$ cat config.mk
export PLATFORM = asap7
export DESIGN_NAME = pulse_burst_sequencer
export DESIGN_NICKNAME = d
export VERILOG_FILES = /design/src/rtl/pulse_ctrl_pkg.sv /design/src/rtl/pulse_burst_sequencer.sv
export SDC_FILE = /design/constraint.sdc
export NUM_CORES = 1
export LEC_CHECK = 0
export ABC_AREA = 1
export BUFFER_PORTS_ARGS = -buffer_cell BUFx2_ASAP7_75t_R
export CAP_MARGIN = 20
export CORE_AREA = 1 1 8.4 8.6
export CORNER = BC
export CTS_BUF_LIST = BUFx8_ASAP7_75t_R BUFx16f_ASAP7_75t_R
export CTS_CLUSTER_DIAMETER = 10
export DETAILED_ROUTE_END_ITERATION = 8
export DIE_AREA = 0 0 9.4 9.6
export GPL_ROUTABILITY_DRIVEN = 1
export PLACE_DENSITY = 0.85
export SLEW_MARGIN = 0
export SYNTH_ARGS = -nofsm -noshare
export SYNTH_HDL_FRONTEND = slang
export SYNTH_SLANG_ARGS = --single-unit
$ cat constraint.sdc
# times in ps, capacitances in fF
create_clock -name clk -period 220 [get_ports clk]
set_input_delay 0 -clock clk [delete_from_list [all_inputs] [get_ports clk]]
set_output_delay 0 -clock clk [all_outputs]
set_load 3 [all_outputs]
$ cat src/rtl/pulse_ctrl_pkg.sv
// Shared definitions for the pulse/counter control register block and the
// sequencer that drives it: register addresses, bit positions and FSM states.
package pulse_ctrl_pkg;

    localparam logic [9:0] CTRL_ADDR   = 10'h000;
    localparam logic [9:0] STATUS_ADDR = 10'h004;

    localparam int PULSE_EN_BIT  = 0;
    localparam int COUNT_CLR_BIT = 1;
    localparam int OVF_BIT       = 3;
    localparam int COUNT_MSB     = 2;
    localparam int COUNT_LSB     = 0;

    typedef enum logic [3:0] {
        ST_IDLE,
        ST_CLR_SET,
        ST_CLR_REL,
        ST_OVF_CLR,
        ST_PULSE,
        ST_GAP,
        ST_STATUS,
        ST_ABORT,
        ST_DONE
    } state_e;

endpackage

$ cat src/rtl/pulse_burst_sequencer.sv
// Bus master that optionally clears the pulse counter, issues a burst of
// pulse-enable writes separated by a fixed idle gap, then reads back status.
module pulse_burst_sequencer
    import pulse_ctrl_pkg::*;
#(
    parameter int BURST_W    = 8,
    parameter int GAP_CYCLES = 2
) (
    input  logic               clk,
    input  logic               rst,
    input  logic               start,
    input  logic [BURST_W-1:0] burst_len,
    input  logic               clr_first,
    input  logic               abort,
    output logic               busy,
    output logic               done,
    output logic               aborted,
    output logic [2:0]         final_count,
    output logic               overflow_seen,
    output logic               reg_wr_en,
    output logic               reg_rd_en,
    output logic [9:0]         reg_addr,
    output logic [31:0]        reg_wdata,
    input  logic [31:0]        reg_rdata
);

    generate
        if (GAP_CYCLES < 1 || GAP_CYCLES > 15) begin : g_bad_gap
            $error("pulse_burst_sequencer: GAP_CYCLES must be in 1..15");
        end
    endgenerate

    // Timer counts down to zero, so loading G-1 yields exactly G idle cycles.
    localparam logic [3:0] GAP_INIT = 4'(GAP_CYCLES - 1);

    state_e             state_q, state_d;
    logic [BURST_W-1:0] remaining_q, remaining_d;
    logic [3:0]         gap_q, gap_d;
    logic               aborted_q, aborted_d;
    logic [2:0]         final_count_q, final_count_d;
    logic               overflow_q, overflow_d;
    logic               abortable;

    // Only the low status bits carry information.
    logic unused_rdata;
    assign unused_rdata = &{1'b0, reg_rdata[31:4]};

    always_comb begin
        state_d       = state_q;
        remaining_d   = remaining_q;
        gap_d         = gap_q;
        aborted_d     = aborted_q;
        final_count_d = final_count_q;
        overflow_d    = overflow_q;
        abortable     = 1'b0;

        case (state_q)
            ST_IDLE: begin
                if (start) begin
                    remaining_d = burst_len;
                    aborted_d   = 1'b0;
                    if (burst_len == '0) begin
                        state_d = ST_DONE;
                    end else if (clr_first) begin
                        state_d = ST_CLR_SET;
                    end else begin
                        state_d = ST_PULSE;
                    end
                end
            end
            ST_CLR_SET: begin
                abortable = 1'b1;
                state_d   = ST_CLR_REL;
            end
            ST_CLR_REL: begin
                abortable = 1'b1;
                state_d   = ST_OVF_CLR;
            end
            ST_OVF_CLR: begin
                abortable = 1'b1;
                state_d   = ST_PULSE;
            end
            ST_PULSE: begin
                abortable   = 1'b1;
                remaining_d = remaining_q - 1'b1;
                gap_d       = GAP_INIT;
                state_d     = ST_GAP;
            end
            ST_GAP: begin
                abortable = 1'b1;
                if (gap_q == 4'd0) begin
                    state_d = (remaining_q != '0) ? ST_PULSE : ST_STATUS;
                end else begin
                    gap_d = gap_q - 4'd1;
                end
            end
            ST_STATUS: begin
                final_count_d = reg_rdata[COUNT_MSB:COUNT_LSB];
                overflow_d    = reg_rdata[OVF_BIT];
                state_d       = ST_DONE;
            end
            ST_ABORT: begin
                aborted_d = 1'b1;
                state_d   = ST_DONE;
            end
            ST_DONE: begin
                state_d = ST_IDLE;
            end
            default: begin
                state_d = ST_IDLE;
            end
        endcase

        if (abortable && abort) begin
            state_d = ST_ABORT;
        end
    end

    always_ff @(posedge clk) begin
        if (rst) begin
            state_q       <= ST_IDLE;
            remaining_q   <= '0;
            gap_q         <= 4'd0;
            aborted_q     <= 1'b0;
            final_count_q <= 3'd0;
            overflow_q    <= 1'b0;
        end else begin
            state_q       <= state_d;
            remaining_q   <= remaining_d;
            gap_q         <= gap_d;
            aborted_q     <= aborted_d;
            final_count_q <= final_count_d;
            overflow_q    <= overflow_d;
        end
    end

    // Bus port is a pure decode of the registered state.
    always_comb begin
        reg_wr_en = 1'b0;
        reg_rd_en = 1'b0;
        reg_addr  = 10'h000;
        reg_wdata = 32'h0;
        case (state_q)
            ST_CLR_SET: begin
                reg_wr_en                = 1'b1;
                reg_addr                 = CTRL_ADDR;
                reg_wdata[COUNT_CLR_BIT] = 1'b1;
            end
            ST_CLR_REL, ST_ABORT: begin
                reg_wr_en = 1'b1;
                reg_addr  = CTRL_ADDR;
            end
            ST_OVF_CLR: begin
                reg_wr_en = 1'b1;
                reg_addr  = STATUS_ADDR;
            end
            ST_PULSE: begin
                reg_wr_en               = 1'b1;
                reg_addr                = CTRL_ADDR;
                reg_wdata[PULSE_EN_BIT] = 1'b1;
            end
            ST_STATUS: begin
                reg_rd_en = 1'b1;
                reg_addr  = STATUS_ADDR;
            end
            default: begin
                reg_wr_en = 1'b0;
            end
        endcase
    end

    assign busy          = (state_q != ST_IDLE);
    assign done          = (state_q == ST_DONE);
    assign aborted       = aborted_q;
    assign final_count   = final_count_q;
    assign overflow_seen = overflow_q;

endmodule

# Word level (Yosys, flattened, before mapping)
# Index checks and enable logic that the tools add are counted.
dict set report totals {
  ff_bits 21
  wordCells 60
  inputBits 45
  output_inout_bits 51
}
dict set report op_classes {
  n_mux 19
  reduce_logical 19
  eq_ne 13
  n_addsub 2
}
# op count
set op_table {}
lappend op_table {{$pmux W4 S7} 1}
lappend op_table {{$eq A4 B3 Y1 const B} 4}
lappend op_table {{$mux W4} 4}
lappend op_table {{$pmux W8 S2} 1}
lappend op_table {{$reduce_and A2 Y1} 5}
lappend op_table {{$reduce_or A5 Y1} 2}
lappend op_table {{$mux W3} 3}
lappend op_table {{$eq A4 B2 Y1 const B} 2}
lappend op_table {{$logic_not A4 Y1} 2}
lappend op_table {{$logic_not A8 Y1} 1}
lappend op_table {{$mux W8} 1}
lappend op_table {{$pmux W4 S2} 1}
lappend op_table {{$reduce_bool A8 Y1} 1}
lappend op_table {{$sub A8 B1 Y8 const B} 1}
lappend op_table {{$mux W1} 6}
lappend op_table {{$ne A2 B2 Y1 const B} 3}
lappend op_table {{$ne A3 B3 Y1 const B} 2}
lappend op_table {{$reduce_bool A2 Y1} 3}
lappend op_table {{$reduce_or A2 Y1} 3}
lappend op_table {{$eq A4 B1 Y1 const B} 1}
lappend op_table {{$eq A4 B4 Y1 const B} 1}
lappend op_table {{$reduce_bool A4 Y1} 1}
lappend op_table {{$sub A4 B1 Y4 const B} 1}
lappend op_table {{$mux W2} 1}
lappend op_table {{other kinds (2)} 2}

# Longest topological paths before layout
# Gate-level depths: netlist (run 1).
dict set report depth {
  word_depth 6
  mapped_depth 9
  mapped_depth_nobuf 8
}

# Worst setup path after synthesis (run 1)
# No wires, ideal clock.
dict set report synth_timing {
  path_kind {register to register}
  from {register state_q[2]}
  to {register aborted_q (netlist: aborted)}
  setup_ps 15.1
  t_arrival_ps 160.1
  slack_ps 44.8
  stages_incl_launch_ff 6
  n_path_buf 0
  period_less_slack_ps 175.2
  required_ps 204.9
  path_cell_list {DFFHQNx1 -> NAND2x1 -> NOR2x1 -> INVx1 -> OA21x2 -> OA21x2}
}
dict set report synth_via {
  elab_chain_len 3
  word_cells_on_any_way 6
  cone_classes {2 x eq/ne; 1 x mux; 3 x reduce/logical}
}
# item line
set synth_lines {}
lappend synth_lines {{start: declaration} pulse_burst_sequencer.sv:36} ;# state_e state_q, state_d;
lappend synth_lines {{start signal: assignment} pulse_burst_sequencer.sv:128} ;# state_q <= state_d;
lappend synth_lines {{$eq A4 B3 Y1 / $logic_not A4 Y1 (equally long branches)} pulse_burst_sequencer.sv:57} ;# case (state_q)
lappend synth_lines {{$reduce_bool A2 Y1 (no line) / $ne A2 B2 Y1 (equally long branches)} --}
lappend synth_lines {{$reduce_and A2 Y1 (no line)} --}
lappend synth_lines {{end signal: assignment} pulse_burst_sequencer.sv:131} ;# aborted_q <= aborted_d;
lappend synth_lines {{end: declaration} pulse_burst_sequencer.sv:39} ;# logic aborted_q, aborted_d;
# Several ways; a longest one is shown, not always the timed one.
# A chain may end at the register's enable or synchronous reset.

# Worst setup path in the final report (run 1)
dict set report layout_timing {
  from {register state_q[3]}
  to {output reg_wr_en}
}
dict set report layout_via {
  elab_chain_len 3
  word_cells_on_any_way 7
  cone_classes {5 x eq/ne; 1 x mux; 1 x reduce/logical}
}
# item line
set layout_lines {}
lappend layout_lines {{$eq A4 B1 Y1 (tied with other cells)} pulse_burst_sequencer.sv:143} ;# case (state_q)
lappend layout_lines {{$reduce_or A5 Y1 (no line) *} --}
lappend layout_lines {{$mux W1 *} pulse_burst_sequencer.sv:143}
lappend layout_lines {{end: declaration} pulse_burst_sequencer.sv:20} ;# output logic reg_wr_en,
# Every way passes the cells marked *; elsewhere a longest branch is shown, timed or not.

==> results.yml, run 1 <==
cts:
  cts_buffers: 3
  clock_sinks: 21
  cts_resized: 0
  clock_path_buffers: 2
  clk_pin_slew_ps: 12
  root_buffer: "BUFx8"
  hold_buffers: 22
  cts_tree: "built"
  h-tree-depth: 1
  post-cts-setup-buffers: 0
  clock_latency_ps: 34
floorplan:
  die_h_um: 9.600
  core_area_um2: 53.54
  io_pins: 96
  rows: 27
  initial_core_util: 0.4690
  die_width_um: 9.400
  dieArea_um2: 90.24
final_layout:
  fillers: 285
  drive_above_1_share: 0.3169
  fin_cells: 338
  antennaDiodeCount: 0
  nets: 330
  final_util: 0.5490
  areaGrowthSynthToFinish_pct: 17.07
power_and_ir_drop:
  powerDensity_nw_per_um2: 36590
  power_mw: 1.076
  p_leak_nw: 16.60
  irDropWorstVdd_mv: 7.182
setup_path:
  crit_type: "reg -> out"
  reg2reg_to: "gap_q[3]"
  crit_arrival_ps: 200
  crit_fanout: 8
  ff2ff_path_depth: 6
  critPathLaunchType: "register"
  crit_required_ps: 220
  ff2ff_setup_slack_ps: 33
  timing.rr.start: "state_q[3]"
  end_kind: "output pin"
yosys:
  synth_warnings: 1
  synth_common_cells: "44 x BUFx2, 28 x INVx1, 26 x NOR2x1"
  synth_compound_gate_area_share: 0.2642
  ys_seq_area_frac: 0.2439
  synth-adder-area-share: 0
  synth_top_area_cell: "DFFHQNx1"
  yosysTopAreaCellShare: 0.2439
  synth_comb_area_leader: "simple AND/OR/NAND/NOR gates"
  synth-async-reset-ratio: 0
  synth_most_common_cell: "BUFx2"
  synth_area_um2: 25.11
  synth_xor_xnor_area_share: 0.01916
  synth_ff_type: "DFFHQNx1"
  synth.distinct_cells: 27
  ys_ff_latch: 21
  synthSimpleGateAreaFrac: 0.2724
  synthCells: 235
  syn_area_per_cell_um2: 0.1068
  synth_area_leaders: "DFFHQNx1 24%, BUFx2 13%, AOI21x1 9.3%"
drt:
  drt_iter0_drc: 32
  wl_m4_um: 44
  ant_nets: 0
  vias: 1858
  dr.pass1.iters: 2
  drcViolationCount: 0
  avgViaCountPerCell: 5.497
  wirelength_um: 453
  routedWlPerCell_um: 1.340
  wl_m3_um: 220
  wl_m2_um: 157
global_routing:
  grt.total_usage: 0.06385
  grt_pass1_vias: 1861
  grt_max_degree: 13
  grt_first_pass_wirelength_um: 750
  grt.overflow.total: 0
min_path:
  holdPathEnd: "remaining_q[6]"
  hold_path_depth: 4
  hold_start: "burst_len[6]"
  min_path_type: "in -> reg"
timing:
  tightest_slew_ps: 58.93
  maxSlewViolCount: 0
  relSlewSlack: 0.8159
  fin_tns_setup_ps: 0
  finalCritPeriodShare: 0.9105
  skew_ps: 1.427
  setup_viol: 0
  fmax_mhz: 4992
  fin_crit_ps: 200.3
  grt_setup_unrepaired: "no"
  finalHoldViolCount: 0
  whs_ps: 2.021
place:
  place.gp.congestion: 0.4994
  hpwlAfterDp_um: 362.2
  placed_cells: 312
  port_buffers: 28
outcome:
  status: "complete, no violations"
run:
  maxCapViolCount: 0
==> worst max path at each step <==
stage | start | end | cells past startpoint
2_1_floorplan | state_q[2] | aborted | 5
5_1_grt | state_q[3] | reg_wr_en | 6
3_3_place_gp | state_q[3] | gap_q[3] | 6
6_report | state_q[3] | reg_wr_en | 6
3_5_place_dp | state_q[3] | gap_q[3] | 6
4_1_cts | state_q[3] | reg_wr_en | 6
==> flip-flops by register name (all words and copies together), names as in the netlist <==
name,cells
aborted,1
final_count,3
gap_q,4
overflow_seen,1
remaining_q,8
state_q,4
==> report_power, final <==
group / switching, mW / leakage, nW / internal [mW] / total, mW
combinational: 0.424 / 12.7 / 0.261 / 0.686
sequential: 0.0537 / 3.42 / 0.224 / 0.278
clock: 0.0488 / 0.489 / 0.0634 / 0.112
total: 0.527 / 16.6 / 0.549 / 1.08
==> per-stage QoR <==
stage	setup WS, ps	instance area, µm²
6_report	19.68	29.39
5_1_grt	14.78	29.39
4_1_cts	21.43	29.39
3_5_place_dp	30.68	27.21
3_3_place_gp	32.31	27.21
2_1_floorplan	44.78	26.77
==> layer usage <==
metal | global-route usage | vias to the layer above | part of all wire
M2 | 0.1209 | 944 | 0.35
M5 | 0.02726 | 0 | 0.068
M6 | 0 | 0 | 0
M7 | 0 | - | 0
M4 | 0.02692 | 45 | 0.097
M3 | 0.1352 | 110 | 0.49
M1 | - | 759 | -
==> final cells by class <==
type	instances	area, µm²	share of cell area
tap	54	1.575	0.05357
clock inverter	1	0.05832	0.001984
inverter	32	1.545	0.05258
tie	39	1.706	0.05804
sequential	21	6.124	0.2083
timing repair buffer	53	3.907	0.1329
multi-input combinational	135	13.95	0.4747
clock buffer	3	0.5249	0.01786
==> cells in the final DEF, fill, tap and decap left out <==
cell	count
BUFx2	50
TIELOx1	39
INVx1	28
NOR2x1	26
NAND2x1	22
DFFHQNx1	21
AOI21x1	20
OAI21x1	14
OA21x2	13
AO21x1	10
AND2x2	7
AND3x1	6
XOR2x2	3
NAND3x1	3
BUFx8	3
BUFx3	3
INVx2	2
NAND2x2	2
NOR3x1	2
AOI211x1	2
OR2x2	2
NOR2x2	1
INVx4	1
INVx5	1
OR3x1	1
INVx3	1
OA211x2	1
==> critical path, cell delays in order (launching register included) <==
cell	delay [ps]
DFFHQNx1	47
INVx2	15
NOR2x2	17
NAND2x2	29
INVx5	13
OR3x1	23
BUFx2	17
==> kinds of logic after synthesis <==
group                  after synthesis
AO/OA/AOI/OAI                       60
XOR/XNOR                             3
buffers and inverters               78
flip-flops                          21
other                                1
AND/OR/NAND/NOR                     72
No activity file was read; power rests on OpenSTA's default activity.
==> run 2: changes to the inputs <==
GPL_TIMING_DRIVEN = 0   (was unset)
RECOVER_POWER = 25   (was unset)
==> run 2 against run 1 <==
  * Core utilization grew 5.6 points
  * Clock-buffer cell count did not move
  * Via count up 5.7%
  * Critical path type unchanged
  * Register-to-register slack hardly changed
  * Fmax is 0.57% lower
==> results.yml, run 2 (same netlist as run 1, synthesis figures left out) <==
outcome:
  status: "complete, no violations"
cts:
  clock_path_buffers: 2
  clock_latency_ps: 34
  root_buffer: "BUFx8"
  h-tree-depth: 1
  cts_resized: 0
  hold_buffers: 21
  cts_tree: "built"
  cts_buffers: 3
  clock_sinks: 21
  post-cts-setup-buffers: 0
  clk_pin_slew_ps: 12
timing:
  setup_viol: 0
  finalHoldViolCount: 0
  fin_tns_setup_ps: 0
  maxSlewViolCount: 0
  grt_setup_unrepaired: "no"
  fmax_mhz: 4963
  fin_crit_ps: 201.5
  tightest_slew_ps: 53.34
  skew_ps: 1.883
  finalCritPeriodShare: 0.9158
  relSlewSlack: 0.8333
  whs_ps: 1.270
global_routing:
  grt.overflow.total: 0
  grt_first_pass_wirelength_um: 799
  grt.total_usage: 0.06798
  grt_pass1_vias: 1978
  grt_max_degree: 12
final_layout:
  final_common_cell: "BUFx2"
  fillers: 263
  antennaDiodeCount: 0
  fin_cells: 380
  regMostFlops: "remaining_q"
  largest_register_ff_count: 8
  fin_area_um2: 32.41
  most-common-layout-cells: "93 x BUFx2, 39 x TIELOx1, 30 x INVx1"
  reg_top3: "remaining_q x8, gap_q x4, state_q x4"
  multi_input_area_um2: 13.89
  nets: 372
  areaGrowthSynthToFinish_pct: 29.09
  drive_above_1_share: 0.3957
  seq_area_um2: 6.124
drt:
  routedWlPerCell_um: 1.242
  dr.pass1.iters: 2
  drcViolationCount: 0
  avgViaCountPerCell: 5.166
  drt_iter0_drc: 35
  ant_nets: 0
  wirelength_um: 472
  vias: 1963
power_and_ir_drop:
  power_mw: 1.098
  p_clk_frac: 0.101
  p_switching_uw: 531.1
  p_leak_nw: 19.51
  swShare: 0.4835
  p_int_uw: 567.2
  combPwrFrac: 0.659
  powerDensity_nw_per_um2: 33890
  irDropWorstVdd_mv: 7.106
  seqPwrFrac: 0.240
setup_path:
  timing.rr.start: "state_q[3]"
  ff2ff_path_depth: 6
  crit_fanout: 7
  slowest_delay_ps: 45
  crit_arrival_ps: 201
  critPathLaunchType: "register"
  ff2ff_setup_slack_ps: 33
  critPathTopFamily: "simple AND/OR/NAND/NOR gates"
  crit_slowest_cell: "DFFHQNx1"
  cp_num_buf_inv: 3
  crit_type: "reg -> out"
  reg2reg_to: "gap_q[3]"
  worstPathCellList: "INVx1 > NOR2x2 > NAND2x2 > INVx5 > OR3x1 > BUFx2"
  end_kind: "output pin"
  crit_required_ps: 220
place:
  place.gp.congestion: 0.5062
  dpl_cell_area_um2: 30.38
  placed_cells: 355
  hpwlAfterDp_um: 385.1
  port_buffers: 28
floorplan:
  die_width_um: 9.400
  die_h_um: 9.600
  core_area_um2: 53.54
  io_pins: 96
  dieArea_um2: 90.24
  initial_core_util: 0.4690
  rows: 27
min_path:
  hold_start: "burst_len[6]"
  hold_path_depth: 4
  min_path_type: "in -> reg"
  holdPathEnd: "remaining_q[6]"
run:
  maxCapViolCount: 0
run 2: changes by cell type in the layout (fill, tap and decap cells not counted), moves of 2 or more:
cell	previous run	this run
BUFx2	50	93
INVx2	2	0
BUFx3	3	1
INVx1	28	30
run 2: worst max-delay path by stage:
stage / start / to / slack, ps / cells after the start
floorplan: state_q[2] / aborted / 45 / 5
global placement: state_q[2] / state_q[3] / 35 / 5
detailed placement: state_q[2] / state_q[3] / 33 / 5
CTS: state_q[3] / reg_wr_en / 26 / 6
global route: state_q[3] / reg_wr_en / 12 / 6
finish: state_q[3] / reg_wr_en / 19 / 6
run 2: layer usage:
layer  track usage  wire, µm  vias up
M4         0.02646        44       43
M3          0.1477       235      110
M6               0         0        0
M7               0         0        -
M2          0.1266       159      967
M1               -         -      843
M5         0.02872        33        0
run 2: layout make-up:
type / instances / share of cell area
multi-input combinational: 135 / 0.4287
sequential: 21 / 0.1889
timing repair buffer: 49 / 0.1102
buffer: 46 / 0.1062
tie: 39 / 0.05263
tap: 54 / 0.04858
inverter: 32 / 0.04723
clock buffer: 3 / 0.01619
clock inverter: 1 / 0.001350
run 2: per-stage QoR:
stage | setup slack [ps] | utilization
floorplan | 44.78 | -
global placement | 35.17 | 0.5675
detailed placement | 32.95 | 0.5675
CTS | 26.15 | 0.6068
global route | 12.15 | 0.6054
finish | 18.52 | 0.6054
run 2: tightest hold or removal path, cell delays in order:
cell,delay [ps]
BUFx2,12
AO21x1,15
NAND3x1,13
AOI21x1,7
run 2: power groups by stage:
stage	logic, mW	registers [mW]	clock network (mW)
floorplan	0.630	0.267	0
global placement	0.705	0.270	0
detailed placement	0.712	0.271	0
CTS	0.727	0.266	0.111
global route	0.757	0.267	0.114
finish	0.724	0.264	0.111
